===== src/rtl/button_debouncer_if.sv =====
// button_debouncer_if
// Bundles the pad-side inputs and the conditioned outputs of the button
// debouncer so the peripheral and the debouncer connect through one port.
//   buttons_raw : raw asynchronous pad levels (active-high)
//   clear_i     : per-bit clear of the sticky press flags
//   buttons_o   : debounced button state
//   pressed_o   : one-cycle pulse on debounced 0->1
//   released_o  : one-cycle pulse on debounced 1->0
//   latched_o   : sticky press flags
//   event_o     : OR of all press/release pulses, same cycle as the pulses
//   tick_o      : prescaler sample tick
// Modports: master drives buttons_raw/clear_i, slave (the debouncer) drives
// the conditioned outputs.
interface button_debouncer_if #(
    parameter int WIDTH = 8
);
    logic [WIDTH-1:0] buttons_raw;
    logic [WIDTH-1:0] clear_i;
    logic [WIDTH-1:0] buttons_o;
    logic [WIDTH-1:0] pressed_o;
    logic [WIDTH-1:0] released_o;
    logic [WIDTH-1:0] latched_o;
    logic             event_o;
    logic             tick_o;

    modport master (
        output buttons_raw,
        output clear_i,
        input  buttons_o,
        input  pressed_o,
        input  released_o,
        input  latched_o,
        input  event_o,
        input  tick_o
    );

    modport slave (
        input  buttons_raw,
        input  clear_i,
        output buttons_o,
        output pressed_o,
        output released_o,
        output latched_o,
        output event_o,
        output tick_o
    );
endinterface


===== src/rtl/button_debouncer.sv =====
// button_debouncer
// Input-conditioning stage for the Wishbone buttons/LEDs peripheral.
// Each raw pad bit is passed through a 2-flop synchroniser and then debounced
// independently: the debounced state only flips after the synchronised input
// has disagreed with it for STABLE_TICKS consecutive prescaler ticks. Any
// cycle of agreement restarts the window. Press/release pulses, a sticky
// press flag with per-bit clear, and an event strobe are produced alongside.
// Ports:
//   wb_clk_i : the only clock
//   wb_rst_i : synchronous active-high reset
//   bus      : button_debouncer_if.slave (raw inputs, clears, all outputs)
// Every output is driven straight from a flop.
module button_debouncer #(
    parameter int WIDTH        = 8,
    parameter int TICK_DIV     = 1000,
    parameter int STABLE_TICKS = 20
) (
    input  logic              wb_clk_i,
    input  logic              wb_rst_i,
    button_debouncer_if.slave bus
);
    localparam int CNT_W = $clog2(STABLE_TICKS + 1);
    localparam int DIV_W = (TICK_DIV > 1) ? $clog2(TICK_DIV) : 1;
    localparam logic [DIV_W-1:0] DIV_LAST = DIV_W'(TICK_DIV - 1);
    localparam logic [CNT_W-1:0] CNT_LAST = CNT_W'(STABLE_TICKS - 1);

    logic [WIDTH-1:0] s1_r;
    logic [WIDTH-1:0] s2_r;
    logic [DIV_W-1:0] div_r;
    logic [DIV_W-1:0] div_s;
    logic             tick_r;
    logic             tick_s;
    logic [CNT_W-1:0] cnt_r [WIDTH];
    logic [CNT_W-1:0] cnt_s [WIDTH];
    logic [WIDTH-1:0] btn_r;
    logic [WIDTH-1:0] btn_s;
    logic [WIDTH-1:0] prs_r;
    logic [WIDTH-1:0] prs_s;
    logic [WIDTH-1:0] rel_r;
    logic [WIDTH-1:0] rel_s;
    logic [WIDTH-1:0] lat_r;
    logic [WIDTH-1:0] lat_s;
    logic             evt_r;
    logic             evt_s;

    // Prescaler next state. tick_r is the registered compare, so it is high
    // for exactly one cycle per period and first rises on the TICK_DIV-th
    // edge after reset (every edge when TICK_DIV is 1).
    always_comb begin
        tick_s = 1'b0;
        div_s  = div_r;
        if (div_r == DIV_LAST) begin
            div_s  = {DIV_W{1'b0}};
            tick_s = 1'b1;
        end else begin
            div_s  = div_r + DIV_W'(1);
            tick_s = 1'b0;
        end
    end

    // Per-bit debounce counters, state flips, pulses, sticky flags, event.
    always_comb begin
        btn_s = btn_r;
        prs_s = {WIDTH{1'b0}};
        rel_s = {WIDTH{1'b0}};
        for (int i = 0; i < WIDTH; i++) begin
            cnt_s[i] = cnt_r[i];
            if (s2_r[i] == btn_r[i]) begin
                // Agreement (including a bounce back) aborts any pending count.
                cnt_s[i] = {CNT_W{1'b0}};
            end else if (tick_r) begin
                if (cnt_r[i] == CNT_LAST) begin
                    cnt_s[i] = {CNT_W{1'b0}};
                    btn_s[i] = ~btn_r[i];
                    prs_s[i] = ~btn_r[i];
                    rel_s[i] = btn_r[i];
                end else begin
                    cnt_s[i] = cnt_r[i] + CNT_W'(1);
                end
            end else begin
                cnt_s[i] = cnt_r[i];
            end
        end
        // The flag is set from the registered pulse, so a clear arriving in
        // the pulse cycle loses to the set.
        lat_s = prs_r | (lat_r & ~bus.clear_i);
        evt_s = |(prs_s | rel_s);
    end

    // State registers with synchronous reset.
    always_ff @(posedge wb_clk_i) begin
        if (wb_rst_i) begin
            s1_r   <= {WIDTH{1'b0}};
            s2_r   <= {WIDTH{1'b0}};
            div_r  <= {DIV_W{1'b0}};
            tick_r <= 1'b0;
            btn_r  <= {WIDTH{1'b0}};
            prs_r  <= {WIDTH{1'b0}};
            rel_r  <= {WIDTH{1'b0}};
            lat_r  <= {WIDTH{1'b0}};
            evt_r  <= 1'b0;
            for (int i = 0; i < WIDTH; i++) begin
                cnt_r[i] <= {CNT_W{1'b0}};
            end
        end else begin
            s1_r   <= bus.buttons_raw;
            s2_r   <= s1_r;
            div_r  <= div_s;
            tick_r <= tick_s;
            btn_r  <= btn_s;
            prs_r  <= prs_s;
            rel_r  <= rel_s;
            lat_r  <= lat_s;
            evt_r  <= evt_s;
            for (int i = 0; i < WIDTH; i++) begin
                cnt_r[i] <= cnt_s[i];
            end
        end
    end

    assign bus.buttons_o  = btn_r;
    assign bus.pressed_o  = prs_r;
    assign bus.released_o = rel_r;
    assign bus.latched_o  = lat_r;
    assign bus.event_o    = evt_r;
    assign bus.tick_o     = tick_r;
endmodule

===== src/flat_wrapper.sv =====
// flat-port wrapper written by rule: the top's interface ports become plain ports
module button_debouncer_flat 
#(
    parameter int WIDTH        = 8,
    parameter int TICK_DIV     = 1000,
    parameter int STABLE_TICKS = 20
)
  (wb_clk_i, wb_rst_i, bus_buttons_raw, bus_clear_i, bus_buttons_o, bus_pressed_o, bus_released_o, bus_latched_o, bus_event_o, bus_tick_o);
  button_debouncer_if #(.WIDTH(WIDTH)) bus_i ();
  input  logic wb_clk_i;
  input  logic wb_rst_i;
  input wire logic [$bits(bus_i.buttons_raw)-1:0] bus_buttons_raw;
  input wire logic [$bits(bus_i.clear_i)-1:0] bus_clear_i;
  output wire logic [$bits(bus_i.buttons_o)-1:0] bus_buttons_o;
  output wire logic [$bits(bus_i.pressed_o)-1:0] bus_pressed_o;
  output wire logic [$bits(bus_i.released_o)-1:0] bus_released_o;
  output wire logic [$bits(bus_i.latched_o)-1:0] bus_latched_o;
  output wire logic [$bits(bus_i.event_o)-1:0] bus_event_o;
  output wire logic [$bits(bus_i.tick_o)-1:0] bus_tick_o;
  assign bus_i.buttons_raw = bus_buttons_raw;
  assign bus_i.clear_i = bus_clear_i;
  assign bus_buttons_o = bus_i.buttons_o;
  assign bus_pressed_o = bus_i.pressed_o;
  assign bus_released_o = bus_i.released_o;
  assign bus_latched_o = bus_i.latched_o;
  assign bus_event_o = bus_i.event_o;
  assign bus_tick_o = bus_i.tick_o;
  button_debouncer #(.WIDTH(WIDTH), .TICK_DIV(TICK_DIV), .STABLE_TICKS(STABLE_TICKS)) u_core (.wb_clk_i(wb_clk_i), .wb_rst_i(wb_rst_i), .bus(bus_i));
endmodule

===== config.mk =====
export PLATFORM = asap7
export DESIGN_NAME = button_debouncer_flat
export DESIGN_NICKNAME = d
export VERILOG_FILES = /design/src/rtl/button_debouncer_if.sv /design/src/rtl/button_debouncer.sv /design/src/flat_wrapper.sv
export SDC_FILE = /design/constraint.sdc
export NUM_CORES = 1
export LEC_CHECK = 0
export ABC_AREA = 1
export BUFFER_PORTS_ARGS = -buffer_cell BUFx2_ASAP7_75t_R
export CAP_MARGIN = 5
export CORE_MARGIN = 0.5
export CORE_UTILIZATION = 60
export CORNER = WC
export CTS_CLUSTER_DIAMETER = 50
export DETAILED_ROUTE_END_ITERATION = 6
export PLACE_DENSITY = 0.83
export SETUP_SLACK_MARGIN = 40.0
export SLEW_MARGIN = 25
export SYNTH_ARGS = -nofsm -noshare
export SYNTH_HDL_FRONTEND = slang
export SYNTH_SLANG_ARGS = --single-unit

===== constraint.sdc =====
# times in ps, capacitances in fF
create_clock -name wb_clk_i -period 470 [get_ports wb_clk_i]
set_input_delay 47 -clock wb_clk_i [delete_from_list [all_inputs] [get_ports wb_clk_i]]
set_output_delay 47 -clock wb_clk_i [all_outputs]
set_load 1 [all_outputs]

After elaboration in Yosys (flattened, before gate mapping)
Memories as Yosys holds them, arrays and structs flattened.
Index checks and enable logic that the tools add are counted.
- register bits: 60
- memory bits (writable): 40
- output and inout bits: 34
- memories kept: 1
- memory list (memory ; depth ; bits a word ; read ports ; clocked after memory_dff ; wr ports ; line ; RTL):
    u_core.cnt_r ; 8 ; 5 ; 8 ; 0 ; 8 ; button_debouncer.sv:33 ; logic [CNT_W-1:0] cnt_r [WIDTH];
- add/sub/neg operators: 9
- equality and inequality tests: 17
- mux-type cells: 84
- bitwise logic cells: 28
- reduce and logical (&&, ||, !) cells: 10
- operators by type and width (cell ; number):
    5-bit two-way mux ; 32
    1-bit two-way mux ; 52
    5-bit by 1-bit adder with 5-bit output, second input constant ; 8
    5-bit equality test, second input constant ; 8
    3-bit AND reduction ; 8
    1-bit inverter ; 16
    8-bit OR ; 2
    10-bit by 1-bit adder with 10-bit output, second input constant ; 1
    10-bit equality test, second input constant ; 1
    8-bit bitwise AND ; 1
    1-bit equality test ; 8
    8-bit inverter ; 1
    1-bit OR ; 8
    8-bit OR reduction ; 1
    2-bit OR reduction ; 1

Depth between registers and ports, before layout
- word-level depth: 6
- mapped depth: 8
- depth with buffers taken out: 7

Worst setup path after synthesis
No wires, ideal clock.
- path kind: register -> register
- from: register u_core.div_r[0]
- to: register u_core.div_r[8]
- arrival: 299.6 ps
- setup slack: 140.5 ps
- stages on the path, launching flop included: 7
- buffers on the path: 0
- cells stage by stage: DFFHQNx1 -> NOR2x2 -> NAND2x1 -> NOR2x2 -> NAND2x1 -> XOR2x2 -> NOR2x1
- cells in the longest elaborated chain, start to end: 2
- elaborated cells between the ends (all ways): 3
- classes of those cells: 1 x add/sub; 1 x eq/ne; 1 x reduce/logical
- RTL lines (element ; line ; RTL):
    from (decl) ; button_debouncer.sv:29 ; logic [DIV_W-1:0] div_r;
    from (signal assigned) ; button_debouncer.sv:95 ; div_r <= {DIV_W{1'b0}};
    from (signal assigned) ; button_debouncer.sv:108 ; div_r <= div_s;
    parallel branches: the longest is 2 deep, another holds 10-bit by 1-bit adder with 10-bit output ; n/a ;
Parallel ways; which one is timed is not known.
A chain may end at the register's enable or synchronous reset.

Worst setup path after layout
- from: register u_core.tick_r, in the netlist u_core.bus.tick_o
- to: output bus_tick_o
- RTL lines (element ; line ; RTL):
    from (decl) ; button_debouncer.sv:31 ; logic tick_r;
    from (signal assigned) ; button_debouncer.sv:109 ; tick_r <= tick_s;
    to (decl) ; flat_wrapper.sv:19 ; output wire logic [$bits(bus_i.tick_o)-1:0] bus_tick_o;
No word-level cell between the ends.

==> summary.txt <==
max-slew violation count: 0
Hold Vio Cnt, Final: 0
FMAX: 2581 MHz
hold endpoint: u_core.s1_r[6]$_SDFF_PP0_
Post-synth ARST share: 0%
io pins: 52
GRT Total Usage: 9.758%
input/output buffers: 51
synth warn: 1
H-tree levels: 3
Hold Path Class: in2reg
final worst-path cycle share: 82.43%
CP Capture Type: output port
Area growth syn-to-layout: 15.00%
Max Cap Viol: 0
Main synth FF type: DFFHQNx1
RSZ-0062 raised after global routing: false
Initial Utilization: 61.37%
Post-Syn Area per Cell: 0.1364 um2
Detail Route Antenna Nets: 0
synth top area cells: DFFHQNx1 (47%), NOR2x1 (8.9%), NAND2x1 (6.6%)
largest area contributor in the netlist: DFFHQNx1
Vias/cell: 6.140
launch point of the worst reg-to-reg path: u_core.bus.tick_o$_SDFF_PP0_
final core utilization: 70.57%
setup TNS: 0 ps
clock buffer depth: 2
status: finished, final reports clean
CTS tree: built
Worst Max-Slew Pin Slew: 191.1 ps
Peak VDD IR: 1.822 mV
detailed placement HPWL: 658.8 um
row cnt: 37
area share of the largest cell type after synthesis: 47.10%
RR Endpoint: u_core.bus.buttons_o[6]$_SDFFE_PP0P_
clock latency on the worst-skew pair: 101 ps
Setup CP Type: reg2out
Max-slew headroom: 40.29%
die footprint: 124.5 um2
Placer Congestion: 0.5566
critical path arrival: 340 ps
final WL: 927 um
Final nets: 564
syn nets: 472
sequential share of the synthesized area: 47.10%
die height: 11.16 um
Pwr Total: 0.3028 mW
synth cell count leaders: DFFHQNx1 (100), INVx1 (65), NOR2x1 (63)
Residual DRC: 0
pin count of the biggest net entering global routing: 28
Critical Path Start Type: flip-flop
number of global-route vias before repair: 3733
Worst EP required: 423 ps
pwr/cell area: 4254 nW/um2
synthesized cell area: 61.91 um2
Hold Startpoint: bus_buttons_raw[6]
share of layout cells above drive strength 1: 32.97%
Seq cells post-synth: 100
Vias: 3825
Reg clk slew, reported paths: 65 ps
root buffer cell: BUFx2
FF-to-FF path depth: 7
Synth cell types: 31
ANT cells: 0
global-route wire length before repair: 1.573 mm
FF-to-FF setup slack: 91 ps
drt first pass iters: 4
most frequent cell after synthesis: DFFHQNx1
Die Span X: 11.16 um
worst-path maximum fanout: 16
Finish-stage setup viols: 0
clk sinks: 100
LEAKAGE: 865.7 nW
core area: 100.9 um2
Clock Skews: 10.19 ps
GR Overflow Total: 0
Routed WL per cell: 1.488 um
initial detailed-routing violation count: 92
Period minus WS final: 387.4 ps
post-synthesis cell count: 454
CTS buffer count: 9
WHS Path Cells: 4
what timing repair did:
item	CTS	global route
setup buffers	0	3
resized for setup	0	0
endpoints found under the hold margin	16	3
setup endpoints to repair	0	1
hold buffers	29	3
worst max-delay path, stage by stage, from the launching register on:
cell	delay, ps
DFFHQNx2	133
INVx3	58
BUFx2	47
registers in the layout, indices dropped and copies added (netlist names):
register               cells
u_core.div_r              10
u_core.bus.latched_o       8
u_core.bus.event_o         1
u_core.bus.pressed_o       8
u_core.s2_r                8
u_core.s1_r                8
u_core.bus.tick_o          1
u_core.bus.released_o      8
u_core.bus.buttons_o       8
u_core.cnt_r              40
cells by family after synthesis:
family | Yosys count | synth area share, %
DFF | 100 | 47.10
xor gates and xnor gates | 22 | 5.699
buffers and inverters | 77 | 6.123
and+or+nand+nor | 215 | 33.42
AOI/OAI and AO/OA | 40 | 7.654
layout by cell type (no fill, tap or decap), types with 9 or more instances in the layout:
cell type	n
AO21x1	9
AND2x2	26
INVx1	65
OR2x2	11
DFFHQNx1	99
NAND2x1	47
OA21x2	9
BUFx2	98
OAI21x1	9
AND3x1	20
XOR2x2	19
AND4x1	9
NOR2x1	63
layer usage:
metal | GRT usage [%] | part of all wire [%] | routed length [um]
M4 | 2.193 | 6.6 | 61
M3 | 20.91 | 53 | 487
M2 | 20.66 | 38 | 355
M5 | 3.587 | 2.5 | 23
M6 | 0 | 0 | 0
M7 | 0 | 0 | 0
power by group:
part / total [mW] / leakage (nW) / switching (mW) / internal (mW)
clock network: 0.0885 / 18.5 / 0.0580 / 0.0305
registers: 0.200 / 256 / 0.00114 / 0.198
logic: 0.0145 / 591 / 0.00691 / 0.00699
through the flow:
stage	cells	worst slack (ps)	area, um2	hold WS [ps]
floorplan	454	140.5	61.91	57.95
global placement	574	79.01	67.40	71.84
detailed placement	574	74.11	67.40	72.13
CTS	617	43.85	70.76	0.9638
global route	623	60.58	71.19	6.593
finish	623	82.56	71.19	17.32
how the worst max path moves through the flow:
stage | from | end | cells after the start
2_1_floorplan | u_core.div_r[0]$_SDFF_PP0_ | u_core.div_r[8]$_SDFF_PP0_ | 6
3_3_place_gp | u_core.bus.tick_o$_SDFF_PP0_ | u_core.bus.buttons_o[6]$_SDFFE_PP0P_ | 7
3_5_place_dp | u_core.bus.tick_o$_SDFF_PP0_ | u_core.bus.buttons_o[6]$_SDFFE_PP0P_ | 7
4_1_cts | u_core.bus.tick_o$_SDFF_PP0_ | bus_tick_o | 2
5_1_grt | u_core.bus.tick_o$_SDFF_PP0_ | bus_tick_o | 2
6_report | u_core.bus.tick_o$_SDFF_PP0_ | bus_tick_o | 2
area by class of cell:
class	instances	area, um2
Fill cell	504	29.68
Clock buffer	13	1.166
Tap cell	74	2.158
Timing Repair Buffer	89	6.561
Clock inverter	1	0.07290
Sequential cell	100	29.17
Inverter	69	3.106
Multi-Input combinational cell	277	28.96
Power figures use the tool's default switching activity.
